<file path="config.mk">
export PLATFORM = ihp-sg13g2
export DESIGN_NAME = riscv_lsu
export DESIGN_NICKNAME = d
export VERILOG_FILES = /design/src/rtl/riscv_lsu_pkg.sv /design/src/rtl/riscv_lsu_align.sv /design/src/rtl/riscv_lsu.sv
export SDC_FILE = /design/constraint.sdc
export NUM_CORES = 1
export LEC_CHECK = 0
export ABC_AREA = 1
export ABC_CLOCK_PERIOD_IN_PS = 2700
export BUFFER_PORTS_ARGS = -buffer_cell sg13g2_buf_2
export CORE_MARGIN = 20
export CORE_UTILIZATION = 30
export DETAILED_ROUTE_END_ITERATION = 12
export PLACE_DENSITY = 0.46
export SLEW_MARGIN = 5
export SYNTH_ARGS = -nofsm -noshare
export SYNTH_HDL_FRONTEND = slang
export SYNTH_SLANG_ARGS = --single-unit
</file>
<file path="constraint.sdc">
create_clock -name clk -period 2.7 [get_ports clk]
set_input_delay 0.135 -clock clk [delete_from_list [all_inputs] [get_ports clk]]
set_output_delay 0.135 -clock clk [all_outputs]
set_load 0.01 [all_outputs]
</file>
<file path="src/rtl/riscv_lsu_pkg.sv">
// Shared definitions for the RV32 load/store unit: funct3 codes, opcodes,
// FSM state encoding and the illegal-funct3 decode.
package riscv_lsu_pkg;

  localparam logic [2:0] F3_B  = 3'b000;
  localparam logic [2:0] F3_H  = 3'b001;
  localparam logic [2:0] F3_W  = 3'b010;
  localparam logic [2:0] F3_BU = 3'b100;
  localparam logic [2:0] F3_HU = 3'b101;

  localparam logic [6:0] OPC_LOAD  = 7'b0000011;
  localparam logic [6:0] OPC_STORE = 7'b0100011;

  localparam int XLEN = 32;

  typedef enum logic [1:0] {
    S_IDLE = 2'd0,
    S_RD   = 2'd1,
    S_WR   = 2'd2,
    S_RSP  = 2'd3
  } lsu_state_e;

  // Stores only have SB/SH/SW; loads additionally lack 3, 6 and 7.
  function automatic logic f3_illegal(input logic wen, input logic [2:0] f3);
    if (wen) return (f3 >= 3'd3);
    return (f3 == 3'd3) || (f3 == 3'd6) || (f3 == 3'd7);
  endfunction

endpackage

</file>
<file path="src/rtl/riscv_lsu_align.sv">
// Combinational lane logic: load extraction with sign/zero extension,
// sub-word store merge into a read word, and alignment check.
module riscv_lsu_align
  import riscv_lsu_pkg::*;
(
  input  logic [2:0]      i_funct3,
  input  logic [1:0]      i_addr,
  input  logic [XLEN-1:0] i_rdata,
  input  logic [XLEN-1:0] i_wdata,
  output logic [XLEN-1:0] o_load,
  output logic [XLEN-1:0] o_store,
  output logic            o_misalign
);

  logic [7:0]  w_byte;
  logic [15:0] w_half;

  always_comb begin
    w_byte = i_rdata[{i_addr, 3'b000} +: 8];
    w_half = i_addr[1] ? i_rdata[31:16] : i_rdata[15:0];
    case (i_funct3)
      F3_B:    o_load = {{24{w_byte[7]}}, w_byte};
      F3_H:    o_load = {{16{w_half[15]}}, w_half};
      F3_W:    o_load = i_rdata;
      F3_BU:   o_load = {24'd0, w_byte};
      F3_HU:   o_load = {16'd0, w_half};
      default: o_load = '0;
    endcase
  end

  // Only the addressed lane is replaced; the rest of the read word is kept.
  always_comb begin
    o_store = i_rdata;
    case (i_funct3[1:0])
      2'b00: o_store[{i_addr, 3'b000} +: 8] = i_wdata[7:0];
      2'b01: begin
        if (i_addr[1]) o_store[31:16] = i_wdata[15:0];
        else           o_store[15:0]  = i_wdata[15:0];
      end
      default: o_store = i_wdata;
    endcase
  end

  assign o_misalign = ((i_funct3[1:0] == 2'b01) && i_addr[0]) ||
                      ((i_funct3[1:0] == 2'b10) && (i_addr != 2'b00));

endmodule

</file>
<file path="src/rtl/riscv_lsu.sv">
// RV32 load/store unit: one request at a time, word accesses to data memory,
// read-modify-write for SB/SH, all memory and response outputs registered.
module riscv_lsu
  import riscv_lsu_pkg::*;
#(
  parameter int DATA_WIDTH = 32,
  parameter int ADDR_WIDTH = 15
) (
  input  logic                  clk,
  input  logic                  reset,
  input  logic                  req_valid,
  output logic                  req_ready,
  input  logic                  req_wen,
  input  logic [2:0]            req_funct3,
  input  logic [31:0]           req_addr,
  input  logic [DATA_WIDTH-1:0] req_wdata,
  output logic                  rsp_valid,
  output logic [DATA_WIDTH-1:0] rsp_rdata,
  output logic                  rsp_err,
  output logic                  mem_wen,
  output logic [ADDR_WIDTH-1:0] mem_addr,
  output logic [DATA_WIDTH-1:0] mem_wdata,
  input  logic [DATA_WIDTH-1:0] mem_rdata
);

  lsu_state_e            r_state;
  logic                  r_wen;
  logic [2:0]            r_funct3;
  logic [1:0]            r_addr_lo;
  logic [DATA_WIDTH-1:0] r_wdata;

  logic                  r_mem_wen;
  logic [ADDR_WIDTH-1:0] r_mem_addr;
  logic [DATA_WIDTH-1:0] r_mem_wdata;
  logic                  r_rsp_valid;
  logic [DATA_WIDTH-1:0] r_rsp_rdata;
  logic                  r_rsp_err;

  logic [2:0]            w_al_funct3;
  logic [1:0]            w_al_addr;
  logic [DATA_WIDTH-1:0] w_load;
  logic [DATA_WIDTH-1:0] w_store;
  logic                  w_misalign;
  logic                  w_err;
  logic                  w_unused_addr;

  // In IDLE the lane logic checks the incoming request; afterwards it works
  // on the latched fields and the word returned by memory.
  assign w_al_funct3   = (r_state == S_IDLE) ? req_funct3   : r_funct3;
  assign w_al_addr     = (r_state == S_IDLE) ? req_addr[1:0] : r_addr_lo;
  assign w_err         = f3_illegal(req_wen, req_funct3) | w_misalign;
  assign w_unused_addr = ^req_addr[31:ADDR_WIDTH+2];

  riscv_lsu_align u_align (
    .i_funct3   (w_al_funct3),
    .i_addr     (w_al_addr),
    .i_rdata    (mem_rdata),
    .i_wdata    (r_wdata),
    .o_load     (w_load),
    .o_store    (w_store),
    .o_misalign (w_misalign)
  );

  always_ff @(posedge clk or posedge reset) begin
    if (reset) begin
      r_state     <= S_IDLE;
      r_wen       <= 1'b0;
      r_funct3    <= '0;
      r_addr_lo   <= '0;
      r_wdata     <= '0;
      r_mem_wen   <= 1'b0;
      r_mem_addr  <= '0;
      r_mem_wdata <= '0;
      r_rsp_valid <= 1'b0;
      r_rsp_rdata <= '0;
      r_rsp_err   <= 1'b0;
    end else begin
      case (r_state)
        S_IDLE: begin
          if (req_valid) begin
            r_wen     <= req_wen;
            r_funct3  <= req_funct3;
            r_addr_lo <= req_addr[1:0];
            r_wdata   <= req_wdata;
            if (w_err) begin
              r_state     <= S_RSP;
              r_rsp_valid <= 1'b1;
              r_rsp_err   <= 1'b1;
              r_rsp_rdata <= '0;
            end else if (!req_wen || (req_funct3 != F3_W)) begin
              r_state    <= S_RD;
              r_mem_addr <= req_addr[ADDR_WIDTH+1:2];
            end else begin
              r_state     <= S_WR;
              r_mem_addr  <= req_addr[ADDR_WIDTH+1:2];
              r_mem_wen   <= 1'b1;
              r_mem_wdata <= req_wdata;
            end
          end
        end
        S_RD: begin
          if (!r_wen) begin
            r_state     <= S_RSP;
            r_rsp_valid <= 1'b1;
            r_rsp_err   <= 1'b0;
            r_rsp_rdata <= w_load;
          end else begin
            r_state     <= S_WR;
            r_mem_wen   <= 1'b1;
            r_mem_wdata <= w_store;
          end
        end
        S_WR: begin
          r_state     <= S_RSP;
          r_mem_wen   <= 1'b0;
          r_mem_wdata <= '0;
          r_rsp_valid <= 1'b1;
          r_rsp_err   <= 1'b0;
          r_rsp_rdata <= '0;
        end
        S_RSP: begin
          r_state     <= S_IDLE;
          r_rsp_valid <= 1'b0;
          r_rsp_err   <= 1'b0;
          r_rsp_rdata <= '0;
        end
        default: r_state <= S_IDLE;
      endcase
    end
  end

  assign req_ready = (r_state == S_IDLE) & ~reset;
  assign mem_wen   = r_mem_wen;
  assign mem_addr  = r_mem_addr;
  assign mem_wdata = r_mem_wdata;
  assign rsp_valid = r_rsp_valid;
  assign rsp_rdata = r_rsp_rdata;
  assign rsp_err   = r_rsp_err;

endmodule

</file>
<file path="ihp-sg13g2_excerpts/config.mk">
# Some lines of ihp-sg13g2/config.mk
# A value set with ?= is a default, which the design's own settings replace.
export DONT_USE_CELLS += \
sg13g2_lgcp_1 \
sg13g2_sighold \
sg13g2_slgcp_1 \
sg13g2_dfrbp_2
export CORE_MARGIN ?= 17.5
export PLACE_DENSITY ?= 0.65
export MIN_ROUTING_LAYER    ?= Metal2
export MAX_ROUTING_LAYER    ?= Metal5
</file>
<file path="ihp-sg13g2_excerpts/tech.lef">
# Some lines of ihp-sg13g2/lef/sg13g2_tech.lef
LAYER Metal1
  TYPE ROUTING ;
  DIRECTION HORIZONTAL ;
  PITCH 0.42 ;
  WIDTH 0.16 ;
END Metal1
LAYER Metal2
  TYPE ROUTING ;
  DIRECTION VERTICAL ;
  PITCH 0.48 ;
  WIDTH 0.20 ;
END Metal2
LAYER Metal3
  TYPE ROUTING ;
  DIRECTION HORIZONTAL ;
  PITCH 0.42 ;
  WIDTH 0.20 ;
END Metal3
LAYER Metal4
  TYPE ROUTING ;
  DIRECTION VERTICAL ;
  PITCH 0.48 ;
  WIDTH 0.20 ;
END Metal4
LAYER Metal5
  TYPE ROUTING ;
  DIRECTION HORIZONTAL ;
  PITCH 0.42 ;
  WIDTH 0.20 ;
END Metal5
# Some lines of ihp-sg13g2/lef/sg13g2_stdcell.lef
SITE CoreSite
  CLASS CORE ;
  SIZE 0.48 BY 3.78 ;
END CoreSite
</file>
<file path="ihp-sg13g2_excerpts/setRC.tcl">
# Some lines of ihp-sg13g2/setRC.tcl
# Resistance in kohm and capacitance in pF, per um of wire. Final timing uses extracted values instead.
set_layer_rc -layer Metal2 -resistance 2.53519E-03 -capacitance 1.69121E-04
set_layer_rc -layer Metal3 -resistance 1.54329E-03 -capacitance 1.82832E-04
set_layer_rc -layer Metal4 -resistance 6.31424E-04 -capacitance 1.66454E-04
set_layer_rc -layer Metal5 -resistance 6.84051E-04 -capacitance 8.57431E-05
set_wire_rc -signal -resistance 2.07259E-03 -capacitance 1.73072E-04
set_wire_rc -clock -resistance 2.48603E-03 -capacitance 1.44812E-04
</file>
<file path="ihp-sg13g2_excerpts/cells.lib">
/* An excerpt, not the whole library; the values are those that the flow read. Cells: for some kinds
   of gate, the type with the most instances after synthesis of the first run. It also covers part
   of the worst setup path after synthesis of the first run. Some of that path's arcs have their
   delay table, with only the index points near the path's slews and loads. Where several tables fit
   an arc's edges, the slowest sets its delay; tables that set no delay on this path are left out.
   Further tables are examples, with their first few index points only. Other cells, attributes and
   tables are omitted. */
/* ihp-sg13g2/lib/sg13g2_stdcell_typ_1p20V_25C.lib */
library (sg13g2_stdcell_typ_1p20V_25C) {
  delay_model : table_lookup;
  capacitive_load_unit (1,pf);
  leakage_power_unit : "1pW";
  time_unit : "1ns";
  voltage_unit : "1V";
  nom_temperature : 25;
  nom_voltage : 1.2;
  operating_conditions (sg13g2_stdcell_typ_1p20V_25C) {
    process : 1;
    temperature : 25;
    voltage : 1.2;
  }
  lu_table_template (TIMING_DELAY_7x7ds1) {
    variable_1 : input_net_transition;
    variable_2 : total_output_net_capacitance;
  }
  power_lut_template (passive_POWER_7x1ds1) {
    variable_1 : input_transition_time;
  }
  cell (sg13g2_a21oi_1) {
    area : 9.072;
    cell_leakage_power : 114.477;
    pin (Y) {
      direction : "output";
      function : "!((A1*A2)+B1)";
      max_capacitance : 0.3;
    }
    pin (A1) {
      direction : "input";
      capacitance : 0.00301392;
    }
    pin (A2) {
      direction : "input";
      capacitance : 0.00304949;
    }
    pin (B1) {
      direction : "input";
      capacitance : 0.00287829;
    }
  }
  cell (sg13g2_buf_2) {
    area : 9.072;
    pin (X) {
      direction : "output";
      function : "A";
      max_capacitance : 0.6;
      timing () {
        related_pin : "A";
        timing_sense : positive_unate;
        timing_type : combinational;
        cell_rise (TIMING_DELAY_7x7ds1) {
          index_1 ("0.0186, 0.0966, 0.174");
          index_2 ("0.001, 0.0468, 0.078");
          values ( \
            "0.0560683, 0.126202, 0.169967", \
            "0.0935084, 0.164723, 0.20844", \
            "0.117733, 0.190429, 0.234213" \
          );
        }
      }
    }
    pin (A) {
      direction : "input";
      capacitance : 0.00261926;
    }
  }
  cell (sg13g2_buf_4) {
    area : 14.5152;
    pin (X) {
      direction : "output";
      function : "A";
      max_capacitance : 1.2;
      timing () {
        related_pin : "A";
        timing_sense : positive_unate;
        timing_type : combinational;
        cell_rise (TIMING_DELAY_7x7ds1) {
          index_1 ("0.0186, 0.0966");
          index_2 ("0.001, 0.0936");
          values ( \
            "0.0708627, 0.146472", \
            "0.112562, 0.189354" \
          );
        }
      }
    }
    pin (A) {
      direction : "input";
      capacitance : 0.00370215;
    }
  }
  cell (sg13g2_dfrbpq_1) {
    area : 48.9888;
    cell_leakage_power : 510.516;
    pin (Q) {
      direction : "output";
      function : "IQ";
      max_capacitance : 0.3;
      timing () {
        related_pin : "CLK";
        timing_sense : non_unate;
        timing_type : rising_edge;
        cell_fall (TIMING_DELAY_7x7ds1) {
          index_1 ("0.0186, 0.0966, 0.174");
          index_2 ("0.001, 0.0234, 0.039");
          values ( \
            "0.154285, 0.209118, 0.243731", \
            "0.191894, 0.246853, 0.281603", \
            "0.217177, 0.272107, 0.306819" \
          );
        }
      }
    }
    pin (CLK) {
      direction : "input";
      capacitance : 0.00276968;
      internal_power () {
        rise_power (passive_POWER_7x1ds1) {
          index_1 ("0.0186, 0.0966");
          values ( \
            "0.0110468, 0.0106605" \
          );
        }
      }
    }
    pin (D) {
      direction : "input";
      capacitance : 0.00141962;
    }
    pin (RESET_B) {
      direction : "input";
      capacitance : 0.00508666;
    }
    ff (IQ,IQN) {
      clear : "RESET_B'";
      clocked_on : "CLK";
      next_state : "D";
    }
  }
  cell (sg13g2_inv_1) {
    area : 5.4432;
    cell_leakage_power : 63.0032;
    pin (Y) {
      direction : "output";
      function : "!(A)";
      max_capacitance : 0.3;
    }
    pin (A) {
      direction : "input";
      capacitance : 0.00286745;
    }
  }
  cell (sg13g2_inv_8) {
    area : 18.144;
    pin (Y) {
      direction : "output";
      function : "!(A)";
      max_capacitance : 2.4;
      timing () {
        related_pin : "A";
        timing_sense : negative_unate;
        timing_type : combinational;
        cell_fall (TIMING_DELAY_7x7ds1) {
          index_1 ("0.0186, 0.0966, 0.174");
          index_2 ("0.001, 0.1872");
          values ( \
            "0.0159371, 0.0723144", \
            "0.0310848, 0.117886", \
            "0.0387197, 0.151832" \
          );
        }
      }
    }
    pin (A) {
      direction : "input";
      capacitance : 0.0224507;
    }
  }
  cell (sg13g2_nand2_1) {
    area : 7.2576;
    cell_leakage_power : 81.2456;
    pin (Y) {
      direction : "output";
      function : "!(A*B)";
      max_capacitance : 0.3;
    }
    pin (A) {
      direction : "input";
      capacitance : 0.00288593;
    }
    pin (B) {
      direction : "input";
      capacitance : 0.00297812;
    }
  }
  cell (sg13g2_nand3_1) {
    area : 9.072;
    pin (Y) {
      direction : "output";
      function : "!(A*B*C)";
      max_capacitance : 0.3;
      timing () {
        related_pin : "A";
        timing_sense : negative_unate;
        timing_type : combinational;
        cell_fall (TIMING_DELAY_7x7ds1) {
          index_1 ("0.0186, 0.0966, 0.174");
          index_2 ("0.001, 0.0234, 0.039");
          values ( \
            "0.0439296, 0.180243, 0.273306", \
            "0.0694206, 0.217081, 0.310674", \
            "0.0856332, 0.252329, 0.347774" \
          );
        }
      }
    }
    pin (A) {
      direction : "input";
      capacitance : 0.00287977;
    }
    pin (B) {
      direction : "input";
      capacitance : 0.00300949;
    }
    pin (C) {
      direction : "input";
      capacitance : 0.00297917;
    }
  }
  cell (sg13g2_nor2_1) {
    area : 7.2576;
    cell_leakage_power : 82.9235;
    pin (Y) {
      direction : "output";
      function : "!(A+B)";
      max_capacitance : 0.3;
    }
    pin (A) {
      direction : "input";
      capacitance : 0.00304068;
    }
    pin (B) {
      direction : "input";
      capacitance : 0.00291906;
    }
  }
  cell (sg13g2_nor2_2) {
    area : 10.8864;
    pin (Y) {
      direction : "output";
      function : "!(A+B)";
      max_capacitance : 0.3;
      timing () {
        related_pin : "A";
        timing_sense : negative_unate;
        timing_type : combinational;
        cell_rise (TIMING_DELAY_7x7ds1) {
          index_1 ("0.0186, 0.0966");
          index_2 ("0.001, 0.0234, 0.039");
          values ( \
            "0.0393946, 0.106203, 0.15156", \
            "0.0627281, 0.136898, 0.183051" \
          );
        }
      }
    }
    pin (A) {
      direction : "input";
      capacitance : 0.00580332;
    }
    pin (B) {
      direction : "input";
      capacitance : 0.00560432;
    }
  }
  cell (sg13g2_o21ai_1) {
    area : 9.072;
    pin (Y) {
      direction : "output";
      function : "!((A1+A2)*B1)";
      max_capacitance : 0.3;
      timing () {
        related_pin : "B1";
        timing_sense : negative_unate;
        timing_type : combinational;
        when : "(!A1 * A2)";
        cell_rise (TIMING_DELAY_7x7ds1) {
          index_1 ("0.0186, 0.0966");
          index_2 ("0.001, 0.0234");
          values ( \
            "0.0262113, 0.103863", \
            "0.049992, 0.147256" \
          );
        }
      }
    }
    pin (A1) {
      direction : "input";
      capacitance : 0.00337155;
    }
    pin (A2) {
      direction : "input";
      capacitance : 0.0033406;
    }
    pin (B1) {
      direction : "input";
      capacitance : 0.00320963;
    }
  }
}
</file>
* Use of the excerpt's cells after synthesis of the first run
Instances and area:
- nand2_1 | number 294, total area 2133.7 µm²
- dfrbpq_1 | number 122, total area 5976.6 µm²
- nor2_1 | number 84, total area 609.6 µm²
- a21oi_1 | number 56, total area 508.0 µm²
- nand3_1 | number 43, total area 390.1 µm²
- inv_1 | number 42, total area 228.6 µm²
- nor2_2 | number 30, total area 326.6 µm²
- o21ai_1 | number 30, total area 272.2 µm²
- buf_2 | number 10, total area 90.7 µm²
- buf_4 | number 7, total area 101.6 µm²
- inv_8 | number 1, total area 18.1 µm²
- types not in the excerpt (15) | number 162, total area 1939.0 µm²
- total | number 881, total area 12595.0 µm²

* Cell delays on the worst setup path before layout of the first run
OpenSTA, ideal clock, no wires.
Launch: path kind reg-to-reg, clock arrival at the launching flip-flop 0.0000 ns
Arc by arc:
- dfrbpq_1 | pins CLK to Q, edge in and out rise to fall, input transition 0.0000 ns, load capacitance 0.0176 pF, arc delay 0.1860 ns, arrival at the output 0.1860 ns
- nor2_2 | pins A to Y, edge in and out fall to rise, input transition 0.0621 ns, load capacitance 0.0204 pF, arc delay 0.1139 ns, arrival at the output 0.2998 ns
- buf_8 | pins A to X, edge in and out rise to rise, input transition 0.1054 ns, load capacitance 0.0339 pF, arc delay 0.1096 ns, arrival at the output 0.4094 ns
- nand2_1 | pins A to Y, edge in and out rise to fall, input transition 0.0340 ns, load capacitance 0.0031 pF, arc delay 0.0439 ns, arrival at the output 0.4533 ns
- o21ai_1 | pins B1 to Y, edge in and out fall to rise, input transition 0.0333 ns, load capacitance 0.0027 pF, arc delay 0.0367 ns, arrival at the output 0.4901 ns
- buf_2 | pins A to X, edge in and out rise to rise, input transition 0.0647 ns, load capacitance 0.0179 pF, arc delay 0.1043 ns, arrival at the output 0.5943 ns
- nand3_1 | pins A to Y, edge in and out rise to fall, input transition 0.0492 ns, load capacitance 0.0029 pF, arc delay 0.0659 ns, arrival at the output 0.6602 ns
- nand3_1 | pins B to Y, edge in and out fall to rise, input transition 0.0542 ns, load capacitance 0.0144 pF, arc delay 0.0846 ns, arrival at the output 0.7448 ns
- nand2_2 | pins A to Y, edge in and out rise to fall, input transition 0.0818 ns, load capacitance 0.0225 pF, arc delay 0.0996 ns, arrival at the output 0.8444 ns
- nand3_1 | pins A to Y, edge in and out fall to rise, input transition 0.0857 ns, load capacitance 0.0039 pF, arc delay 0.0562 ns, arrival at the output 0.9007 ns
- buf_4 | pins A to X, edge in and out rise to rise, input transition 0.0465 ns, load capacitance 0.0434 pF, arc delay 0.1206 ns, arrival at the output 1.0213 ns
- inv_8 | pins A to Y, edge in and out rise to fall, input transition 0.0601 ns, load capacitance 0.0253 pF, arc delay 0.0335 ns, arrival at the output 1.0547 ns
- buf_8 | pins A to X, edge in and out fall to fall, input transition 0.0228 ns, load capacitance 0.0546 pF, arc delay 0.0839 ns, arrival at the output 1.1386 ns
- nor2_2 | pins B to Y, edge in and out fall to rise, input transition 0.0359 ns, load capacitance 0.0058 pF, arc delay 0.0507 ns, arrival at the output 1.1894 ns
- nor2_2 | pins A to Y, edge in and out rise to fall, input transition 0.0452 ns, load capacitance 0.0014 pF, arc delay 0.0329 ns, arrival at the output 1.2223 ns
End of the path: arrival 1.2223 ns, data required time 2.5820 ns, slack 1.3597 ns

==> results.txt, run 1 <==
* Net Switching: 0.003421 W
- The clock reaches the later pin of the worst-skew pair after 0.37 ns.
* Die Y-Extent: 244.9 um
- The run finished, with violations left.
* Share of cells above drive strength 1: 0.2266
- Area growth, synth to finish: 31.95%
- Count of pins on the block boundary: 186
- The max-fanout violation count was 1.
- HPWL after DPL: 27990 um
- On the final layout, the worst clock skew is 0.01021 ns.
- The number of nets handed over by synthesis was 984.
- The number of different library cells used by synthesis comes to 26.
- The initial antenna violation count was 0.
* Cell types with the highest counts after synthesis: nand2_1 (294), dfrbpq_1 (122), nor2_1 (84)
* WP data required: 2.95 ns
- Buffers added to address setup during post-CTS repair amount to 0.
- Detailed-route DRC error count: 0
- Via total after detailed routing: 6594
- Registers take 0.005977 sq mm.
* Fraction of synthesized cell area taken by the top area cell type: 0.4745
- Longest Clk Path Bufs: 3
- In the final routing, the length of wire on Metal2 measures 16460 um.
- For the worst setup path, the data arrival time is 2.31 ns.
* Share of power burned in registers: 0.373
- Peak supply drop: 9848 uV
- Number of I/O port buffers: 170
- Tap Cells: 0
- The die is 244.9 um wide.
* Worst Setup Start Kind: flip-flop
* Full die area: 0.05998 sq mm
* Dominant cell by count in the synthesized netlist: nand2_1
- The first global-routing pass estimated 51180 um of wire.
- WL final: 34330 um
- Type of element capturing the critical path: flip-flop
* Clock edge transition at the registers on the reported setup and hold paths: 0.02 ns
- Synthesized instance count: 881
- Headroom to the max-slew limit: 0.8542
- TritonCTS clock tree: built
* Ratio of final minimum period to clock period: 0.7648
- Part of the total power dissipated in combinational logic: 0.388
* Sum of Metal3 wire segment lengths after detailed routing: 17500 um
- Clock tree synthesis found a total of 122 sinks.
- The number of max-slew violations in the final report was 0.
* Slew at the pin with the worst max-slew slack: 0.3657 ns
- Post-synth top flop: dfrbpq_1
* Iteration-0 DRC Markers: 197
* Mean area per synthesized cell: 14.30 sq um
- The mapped netlist covers 0.01260 sq mm.
- In this run the clock root is driven by a buf_8.
- Fill cells in the final layout number 2617.
- Across every metal layer, demand over resource in global routing totals 0.07607.
* Weighted congestion reported at the end of routability-driven placement: 0.5728
- Entering global routing, the biggest net connects 17 pins.
- Post-layout min period: 2.065 ns
- Unrepaired setup endpoints after global routing: no
- At the end of the flow, the number of nets in the layout was 1295.
- Type of the worst setup path: reg2reg
* Register area share after synthesis: 0.4745
- Based on the critical path, the design can be clocked at up to 484.3 MHz.
* Library cell occupying the most area in the post-synthesis netlist: dfrbpq_1
* Antenna-violating nets left: 0
* Antenna cells: 0
- In this run the number of H-tree levels came out at 5.
* Worst R2R Setup Slack: 0.64 ns
- Detail Route Metal4 WL: 368 um
* Yosys warns: 1
* Power per standard cell area: 620.3 mW/mm^2
* Hold violation count in the final report: 0
- Internal power: 0.006887 W
- Clock buffers created by TritonCTS: 49
- CP max FO: 8
- Final-layout worst hold slack: 0.04420 ns
- Final setup violation count: 0
- Leakage power: 1629 nW
- Class of the worst hold path: in2reg
- Dividing the detail-routed wire length by the instance count gives 28.70 um.
- Switching power share of the total: 0.3319
* Proportion of power drawn by the clock network: 0.239
- Number of synthesized register bits: 122
- Vias in the first global route: 7209
- In the final layout, the multi-input gates occupy 0.005795 sq mm.
- Sum of negative setup slack: 0 ns
- Hold_buf cts: 54
* Detailed Routing Iterations Pass 1: 4
- Max-cap violations in this run came to 0.
* Ranking of synthesized cells by area: dfrbpq_1 (47%), nand2_1 (17%), nor2_1 (4.8%)
- Resized Gates After CTS: 0
* Core Footprint: 0.04097 sq mm
* Initial core utilization: 0.3075
- GRT Residual Overflow: 0
- The checks that failed: fanout limit.
* Row Count: 53
* Ratio of routed vias to standard cells: 5.513
flip-flops by register name, indices dropped and copies added, names as in the netlist:
register	flops
rsp_err	1
mem_wdata	32
r_state	2
mem_wen	1
r_addr_lo	2
r_funct3	3
rsp_valid	1
mem_addr	15
rsp_rdata	32
r_wdata	32
r_wen	1
final timing paths:
kind                                    from      endpoint  cells after the start
worst max register to register    r_state[1]  mem_wdata[3]                     14
min in group asynchronous              reset       rsp_err                      2
worst max-delay path              r_state[1]  mem_wdata[3]                     14
max in group asynchronous              reset   r_wdata[19]                      5
worst min-delay path               req_valid    r_state[0]                      3
worst min register to register  rsp_rdata[4]  rsp_rdata[4]                      2
metal layers:
layer / global-route usage / part of all wire / vias to the layer above
Metal5: 0 / 0 / -
Metal4: 0 / 0.011 / 0
Metal3: 0.1384 / 0.51 / 59
Metal2: 0.1683 / 0.48 / 2988
Metal1: - / - / 3547
metrics by stage:
stage	std cells	instance area (sq um)	worst slack [ns]	power, W	util
after floorplan	881	12600	0.2683	0.006657	-
after global placement	1087	14200	0.6366	0.007822	0.3467
after detailed placement	1087	14200	0.6144	0.007823	0.3467
after CTS	1196	16620	0.5875	0.01040	0.4057
after global routing	1196	16620	0.3607	0.01103	0.4057
final	1196	16620	0.6351	0.01031	0.4057
power groups by stage:
stage / registers (W) / clock network, W / logic [W]
floorplan: 0.00393 / 0 / 0.00273
global placement: 0.00386 / 0 / 0.00396
detailed placement: 0.00386 / 0 / 0.00396
CTS: 0.00385 / 0.00250 / 0.00405
global route: 0.00390 / 0.00260 / 0.00453
finish: 0.00384 / 0.00246 / 0.00400
logic make-up (layout without fill, tap and decap cells):
logic type / Yosys count / in the layout / share of synthesized area
AND/OR/NAND/NOR: 529 / 529 / 0.3365
flip-flops: 122 / 122 / 0.4745
AO/OA/AOI/OAI: 102 / 102 / 0.07602
buffers and inverters: 95 / 410 / 0.06540
multiplexers: 33 / 33 / 0.04754
cell usage in the layout, fill, tap and decap left out, types with 2 or more instances in the layout:
cell type,instances
nand2_2,15
dlygate4sd3_1,54
nor3_1,4
dfrbpq_1,122
inv_2,2
nand2_1,294
mux2_1,33
nand4_1,15
inv_1,48
nand2b_1,14
a22oi_1,15
buf_8,33
buf_16,16
buf_2,171
a21oi_1,56
nor2b_1,26
nor2_2,30
nand3_1,43
o21ai_1,30
nor2_1,84
buf_1,85
critical path: stages, from the launching register on:
cell and delay, ns:
dfrbpq_1 0.21, inv_1 0.07, nand2_2 0.08, buf_1 0.16
nand2_1 0.08, nand2_1 0.11, nand2_2 0.12, nand2_1 0.06
nand3_1 0.15, nand2_2 0.09, nand3_1 0.25, buf_1 0.24
buf_1 0.20, nand2_1 0.06, nand2_1 0.05
final cells by class:
class	instances	area share
sequential	122	0.3596
multi-input combinational	664	0.3487
timing repair buffer	310	0.1835
clock buffer	49	0.09050
inverter	45	0.01572
clock inverter	6	0.001965
Note: power is estimated with default switching activity, not from simulation.
==> run 2: changes to the inputs <==
Settings changed: ABC_CLOCK_PERIOD_IN_PS 2700 to 1700, PLACE_DENSITY 0.46 to 0.47.
Clock period 2.7 ns to 1.7 ns, I/O delays scaled along.
==> results.txt, run 2 (synthesized netlist as in run 1, its figures left out) <==
* Run status: complete, but fails checks
- Violated checks: fanout limit
* TritonCTS clock tree: built
- Number of I/O port buffers: 170 (unchanged)
* Weighted congestion reported at the end of routability-driven placement: 0.5703 (-0.44%)
- Worst R2R Setup Slack: 0.13 ns (-0.51 ns)
- Max incr delay on CP: 0.20 ns (-0.05 ns)
- The global route total overflow was 0 (unchanged).
* Layer carrying the most global-route usage: Metal2
- Detailed-route DRC error count: 0 (unchanged)
- The clock network latency to the later pin of the worst-skew pair came to 0.38 ns (about the same).
- Post-place setup slack: -0.003406 ns (-0.6178 ns)
* Commonest non-fill, non-tap cell in the layout: nand2_1
- The worst-case clock buffer depth came to 3 (unchanged).
- Row Count: 53 (unchanged)
- The HPWL after detailed placement was 28360 um (+1.3%).
- Vias in the first global route: 7327 (+1.6%)
- The slew at the pin closest to its max-slew limit came to 0.3232 ns (-0.04247 ns).
- The per-cell routed wire length came to 28.05 um (-2.3%).
- The depth of the worst hold-timing path is 5 (+2).
- The Metal3 routing resource usage after global routing came to 0.1382 (-0.0001685).
* Wire length of the first global-routing pass: 52010 um (+1.6%)
- The overall global routing resource usage is 0.07689 (+0.0008243).
- The number of nets still failing antenna checks after routing came to 0 (unchanged).
- The top-level I/O count is 186 (unchanged).
- Stages on the worst setup path: 15 (+1)
* Metal4 global-route usage: 0.0008651 (+0.0008651)
* Ratio of final minimum period to clock period: 0.9242 (+0.1594)
* Final setup violation count: 0 (unchanged)
- The overall die width was 244.9 um (unchanged).
* Clock edge transition at the registers on the reported setup and hold paths: 0.02 ns (about the same)
* Num Clock Sinks: 122 (unchanged)
- Fin area: 0.01730 sq mm (+4.1%)
- Post-layout min period: 1.571 ns (-0.4938 ns)
- The area used by multi-input combinational logic is 0.005831 sq mm (+0.63%).
- Reg-to-reg critical path endpoint: mem_wdata[17]
- Peak supply drop: 22090 uV (+120%)
* Via total after detailed routing: 6774 (+2.7%)
* Fill cell instance count of the final layout: 2608 (-0.34%)
* Post-place instance area: 0.01452 sq mm (+2.2%)
- The worst-case reg-to-reg path depth is 15 (+1).
* Sequential cell area: 0.005980 sq mm (about the same)
- Core Footprint: 0.04097 sq mm (unchanged)
* Count of H-tree levels built during CTS: 5 (unchanged)
* Critical Path AT: 1.82 ns (-0.49 ns)
* Final Worst Setup Slack: 0.1288 ns (-0.5062 ns)
- The number of max-capacitance violations reported came to 0 (unchanged).
- Setup repair after global routing could not meet its margin everywhere.
- Worst Setup Start Kind: flip-flop
* Critical path cell sequence: nor2_2 > buf_2 > nand2_1 > nand2_2 > nand2_2 > nand2_1 > nand3_1 > nand2_2 > nand3_1 > buf_4 > buf_4 > inv_8 > buf_4 > nor2_2 > nor2_2
- The detail-routed via count per cell came to 5.437 (-1.4%).
* Maximum operating frequency: 636.5 MHz (+31%)
- The critical path in this run is classified as reg2reg.
* Detailed Routing Iterations Pass 1: 4 (unchanged)
* WP data required: 1.95 ns (-1.00 ns)
- The path with the worst hold slack has its endpoint at rsp_rdata[21].
- Tap Cells: 0 (unchanged)
- The area growth from synthesis to layout is 37.34%.
- Crit-path slowest cell: dfrbpq_2
- Iteration-0 DRC Markers: 249 (+26%)
- The number of cells after detailed placement was 1114 (+2.5%).
* Antenna cells: 0 (unchanged)
- The global-route Metal2 utilization came to 0.1714 (+0.003100).
- Root Buffer Master: buf_8
- Die Y-Extent: 244.9 um (unchanged)
* Maximum number of pins on one net before global-route repair: 17 (unchanged)
* Headroom to the max-slew limit: 0.8711 (+0.01694)
- WL final: 34950 um (+1.8%)
- The effective utilization at floorplan is 0.3075 (unchanged).
* Critical path's top delay family: simple AND/OR/NAND/NOR gates
* Most frequent cells in the layout: nand2_1 (289), buf_2 (193), dfrbpq_1 (120)
* Max Slew Vio Count: 0 (unchanged)
- In this run the worst hold path is classified as in2reg.
* Count of buffer and inverter cells on the critical path: 5 (+1)
- The static power due to leakage is 1591 nW (-2.3%).
- Net count reported at finish: 1345 (+3.9%)
- The power density relative to cell area is 986.7 mW/mm^2 (+59%).
* CP max FO: 8 (unchanged)
* Full die area: 0.05998 sq mm (unchanged)
- The post-route clock skew was 0.01083 ns (+0.0006207 ns).
- Min-delay src: mem_rdata[21]
- Number of antenna violations at the first check in global routing: 0 (unchanged)
* Clock buffers created by TritonCTS: 49 (unchanged)
* Pins over their fanout limit: 1 (unchanged)
* Share of cells above drive strength 1: 0.2552 (+0.02863)
- The worst setup path is captured at a flip-flop.
* Hold violation count in the final report: 0 (unchanged)
- The final cell count without fillers is 1246 (+4.2%).
* Worst flop-to-flop path startpoint: r_state[0]
==> run 2: cell types whose count changed in the layout (fill, tap and decap cells not counted), sizes merged <==
cell and delta:
dlygate4sd3 +9, buf +41
==> run 2: area by class of cell <==
type,count,share of cell area
Clock inverter,6,0.001888
Multi-Input combinational cell,664,0.3371
Clock buffer,49,0.08695
Sequential cell,122,0.3457
Timing Repair Buffer,360,0.2129
Inverter,45,0.01542
==> run 2: worst reg2reg max path, stage delays in order (launching register included) <==
cell	delay [ns]
dfrbpq_2	0.20
nor2_2	0.14
buf_2	0.12
nand2_1	0.06
nand2_2	0.05
nand2_2	0.05
nand2_1	0.04
nand3_1	0.15
nand2_2	0.09
nand3_1	0.09
buf_4	0.10
buf_4	0.09
inv_8	0.05
buf_4	0.12
nor2_2	0.04
nor2_2	0.05
==> run 2: how the worst max path moves through the flow <==
stage | from | to | slack [ns]
after floorplan | reset | mem_addr[0] | 0.34
after global placement | r_state[0] | mem_wdata[1] | 0.05
after CTS | r_state[1] | mem_wdata[6] | 0.01
after detailed placement | r_state[0] | mem_wdata[6] | -0.003
final | r_state[0] | mem_wdata[17] | 0.13
after global routing | r_state[0] | rsp_rdata[4] | -0.01
==> run 2: per-stage QoR <==
step / total power (W) / setup TNS (ns) / util / hold WS [ns]
after floorplan: 0.01055 / 0 / - / 0.1991
after global placement: 0.01280 / 0 / 0.3544 / 0.2727
after detailed placement: 0.01283 / -0.003406 / 0.3544 / 0.2747
after CTS: 0.01694 / 0 / 0.4177 / 0.0007501
after global routing: 0.01820 / -0.01575 / 0.4223 / 0.02809
final: 0.01707 / 0 / 0.4223 / 0.02477
==> run 2: where the power goes <==
part	switching, W	internal (W)
Combinational	0.00409	0.00294
Clock	0.00114	0.00280
Sequential	0.000398	0.00570
Total	0.00563	0.0114
==> run 2: repair_timing <==
action	4_1_cts	5_1_grt
setup buffers	3	11
hold buffers	63	0
resized for setup	1	22
hold endpoints to repair	78	0
endpoints found under the setup margin	9	77
pin swaps	2	9
==> run 2: layer usage <==
layer / wire length (um) / part of all wire
Metal2: 17070 / 0.49
Metal3: 17420 / 0.50
Metal4: 461 / 0.013
Metal5: 0 / 0
==> run 3: changes to the inputs <==
Settings changed: ABC_AREA 1 to 0, PLACE_DENSITY 0.47 to 0.48, REMOVE_ABC_BUFFERS set to 1.
==> results.txt, run 3 <==
- Violated checks: fanout limit
- The clock-pin slew on the worst setup and hold paths came to 0.02 ns (about the same).
* Row Count: 52 (-1.9%)
- The number of diodes added for antenna fixing came to 0 (unchanged).
- Detail Route Metal4 WL: 785 um (+70%)
- Ratio of routed vias to standard cells: 6.178 (+14%)
- Commonest non-fill, non-tap cell in the layout: buf_2
- Unique masters post-synth: 32 (+23%)
- WL final: 35710 um (+2.2%)
- The worst hold path belongs to the class in2reg.
* Detailed-route DRC error count: 0 (unchanged)
- TritonCTS clock tree: built
* Part of the total power dissipated in combinational logic: 0.361 (-0.051)
- CP max FO: 8 (unchanged)
- In the synthesized netlist the dominant register cell turns out to be dfrbpq_1.
- Cell types with the highest counts after synthesis: dfrbpq_1 (122), o21ai_1 (99), mux2_1 (96)
* Clock buffers created by TritonCTS: 49 (unchanged)
- The total of endpoints with negative setup slack in the final report came to 0 (unchanged).
* Share of power burned in registers: 0.392 (+0.034)
- Critical path cell sequence: or2_1 > buf_1 > mux2_1 > a21o_1 > a221oi_1 > o21ai_1 > mux2_1
* Root Buffer Master: buf_8
- The post-route standard cell area excluding fillers came to 0.01648 sq mm (-4.7%).
- Net Switching: 0.004697 W (-17%)
- Among the stages of the critical path, the cell type that occurs most often is mux2_1.
* Die X: 242.8 um (-0.86%)
- The post-route clock skew was 0.01596 ns (+0.005125 ns).
* Pins over their fanout limit: 1 (unchanged)
* Average wire length per cell after detail routing: 35.21 um (+26%)
- Slew at the pin with the worst max-slew slack: 0.3476 ns (+0.02442 ns)
- The total cell area at the placement stage came to 0.01404 sq mm (-3.3%).
- The time the final worst path needs with I/O delays and setup was 1.629 ns (+0.05761 ns).
* Later-pin clock latency in the skew report: 0.38 ns (about the same)
- Type of element capturing the critical path: flip-flop
- Ranking of synthesized cells by area: dfrbpq_1 (48%), mux2_1 (14%), o21ai_1 (7.3%)
- Hold depth: 4 (-1)
- Type of the worst setup path: reg2reg
- Crit-path slowest cell: mux2_1
- Max Cap Violations: 0 (unchanged)
* Netlist area before placement: 0.01234 sq mm (-2.0%)
* Synthesized instance count: 695 (-21%)
* Longest Clk Path Bufs: 3 (unchanged)
- Net count reported at finish: 1113 (-17%)
- Tap Cells: 0 (unchanged)
- The critical path data arrival time was 1.87 ns (+0.05 ns).
- Num Clock Sinks: 122 (unchanged)
* Maximum operating frequency: 614.0 MHz (-3.5%)
- In this run the critical register-to-register path is launched from r_state[0].
* Detailed Routing Iterations Pass 1: 4 (unchanged)
* Initial core utilization: 0.3099 (+0.002412)
- Number of cells on the worst reg-to-reg path: 7 (-8)
- The power density relative to cell area came to 964.3 mW/mm^2 (-2.3%).
- The endpoint required time on the critical path came to 1.94 ns (about the same).
* Unrepaired setup endpoints after global routing: no
- Hold Path Sink: rsp_rdata[20]
- Max incr delay on CP: 0.27 ns (+0.07 ns)
- Library cell occupying the most area in the post-synthesis netlist: dfrbpq_1
- Leakage power: 1576 nW (-0.92%)
- The number of global-route vias before repair is 6831 (-6.8%).
- Run status: complete, but fails checks
- The area used by multi-input combinational logic came to 0.005374 sq mm (-7.8%).
- Number of synthesized register bits: 122 (unchanged)
- The HPWL after detailed placement came to 28410 um (+0.16%).
- Most frequent cells in the layout: buf_2 (184), dfrbpq_1 (122), o21ai_1 (99)
- The hold violation count in the final report came to 0 (unchanged).
- The routed via count was 6264 (-7.5%).
- Metal2 Wirelength: 17910 um (+4.9%)
* Number of antenna violations at the first check in global routing: 0 (unchanged)
* Area growth, synth to finish: 33.56%
- The global placer's final weighted congestion is 0.5216 (-8.5%).
- The summed negative setup slack over all endpoints was 0 ns (unchanged).
- The maximum number of pins on one net before global-route repair came to 17 (unchanged).
* Full die area: 0.05895 sq mm (-1.7%)
- The Metal3 wire length was 17000 um (-2.4%).
- The initial detailed-routing violation count came to 209 (-16%).
* Proportion of power drawn by the clock network: 0.247 (+0.016)
* Peak supply drop: 17700 uV (-20%)
- Sequential cell area: 0.005977 sq mm (about the same)
* Number of setup buffers added after CTS: 0 (-3)
* Mean area per synthesized cell: 17.75 sq um (+24%)
- The number of warning messages in the yosys log was 1 (unchanged).
- The H-tree depth is 5 (unchanged).
- In this run the most critical hold path is launched from mem_rdata[20].
* Switching power share of the total: 0.2956 (-0.03413)
- The worst setup path is launched from a flip-flop.
* Antenna-violating nets left: 0 (unchanged)
- Max Slew Vio Count: 0 (unchanged)
* Number of I/O port buffers: 170 (unchanged)
- Wire length of the first global-routing pass: 51650 um (-0.68%)
- Internal power: 0.01119 W (-2.2%)
- Worst R2R Setup Slack: 0.07 ns (-0.06 ns)
* Ratio of final minimum period to clock period: 0.9581 (+0.03389)
- The tightest slew margin relative to the limit was 0.8614 (-0.009740).
* Final-layout worst hold slack: 0.02380 ns (-0.0009741 ns)
- The top-level I/O count was 186 (unchanged).
* Total global routing track utilization: 0.07972 (+0.002827)
- Among all cell types in the netlist, the one instantiated most often is dfrbpq_1.
* Fill cell instance count of the final layout: 2483 (-4.8%)
- The die outline height is 242.8 um (-0.86%).
* Reg-to-reg critical path endpoint: mem_wdata[7]
- The core box area came to 0.03982 sq mm (-2.8%).
* Fraction of synthesized cell area taken by the top area cell type: 0.4845 (+0.009953)
- Share of cells above drive strength 1: 0.2456 (-0.009655)
- The global route total overflow was 0 (unchanged).
- Tracing the worst setup path back leads to its startpoint at r_state[0].
- Register area share after synthesis: 0.4845 (+0.009953)
==> run 3: what timing repair did <==
action / in CTS / in global routing
endpoints found under the setup margin: 0 / 1
endpoints found under the hold margin: 54 / 2
hold buffers: 53 / 2
gates resized for setup: 0 / 1
==> run 3: power by group through the flow <==
stage                     Combinational (W)  Sequential (W)  Clock, W
after floorplan                     0.00314         0.00633         0
after global placement              0.00564         0.00626         0
after detailed placement            0.00567         0.00626         0
after CTS                           0.00577         0.00624   0.00397
after global routing                0.00632         0.00634   0.00413
final                               0.00573         0.00622   0.00393
==> run 3: layout make-up <==
cell class                      count  area share
Sequential cell                   122      0.3627
Multi-Input combinational cell    464      0.3261
Timing Repair Buffer              323      0.2014
Clock buffer                       49     0.09128
Inverter                           50     0.01652
Clock inverter                      6    0.001982
==> run 3: worst max-delay path, delay by kind of cell (launching register included) <==
| family | cells | cell delay [ns] |
|---|---|---|
| compound gates | 3 | 0.60 |
| buf+inv | 1 | 0.15 |
| flops | 1 | 0.22 |
| mux | 2 | 0.41 |
| simple gates | 1 | 0.13 |
==> run 3: worst max-delay path by stage <==
stage,to,slack [ns],depth (start not counted)
6_report,mem_wdata[7],0.07,7
3_5_place_dp,mem_wdata[5],0.11,7
4_1_cts,mem_wdata[7],0.11,7
3_3_place_gp,mem_wdata[30],0.12,8
5_1_grt,mem_wdata[7],0.02,7
2_1_floorplan,mem_addr[0],-0.75,4
==> run 3: cell families (layout without fill, tap and decap cells) <==
family	Yosys count	after routing	synth area share
buffers and inverters	109	428	0.08016
and+or+nand+nor	145	145	0.1024
xor gates and xnor gates	1	1	0.001177
DFF	122	122	0.4845
muxes	99	99	0.1475
AOI/OAI and AO/OA	219	219	0.1843
==> run 3: per-layer routing <==
metal	share of wire	GRT usage	vias up
Metal1	-	-	3209
Metal2	0.50	0.1866	2940
Metal3	0.48	0.1368	113
Metal4	0.022	0.0002222	2
Metal5	0.00025	0.0001180	-
==> run 3: per-stage QoR <==
| step | util | worst slack, ns | cells | total power (W) |
|---|---|---|---|---|
| floorplan | - | -0.7504 | 636 | 0.009467 |
| global route | 0.4139 | 0.01523 | 1014 | 0.01679 |
| CTS | 0.4130 | 0.1073 | 1012 | 0.01599 |
| detailed placement | 0.3527 | 0.1084 | 904 | 0.01193 |
| global placement | 0.3527 | 0.1224 | 904 | 0.01190 |
| finish | 0.4139 | 0.07122 | 1014 | 0.01589 |
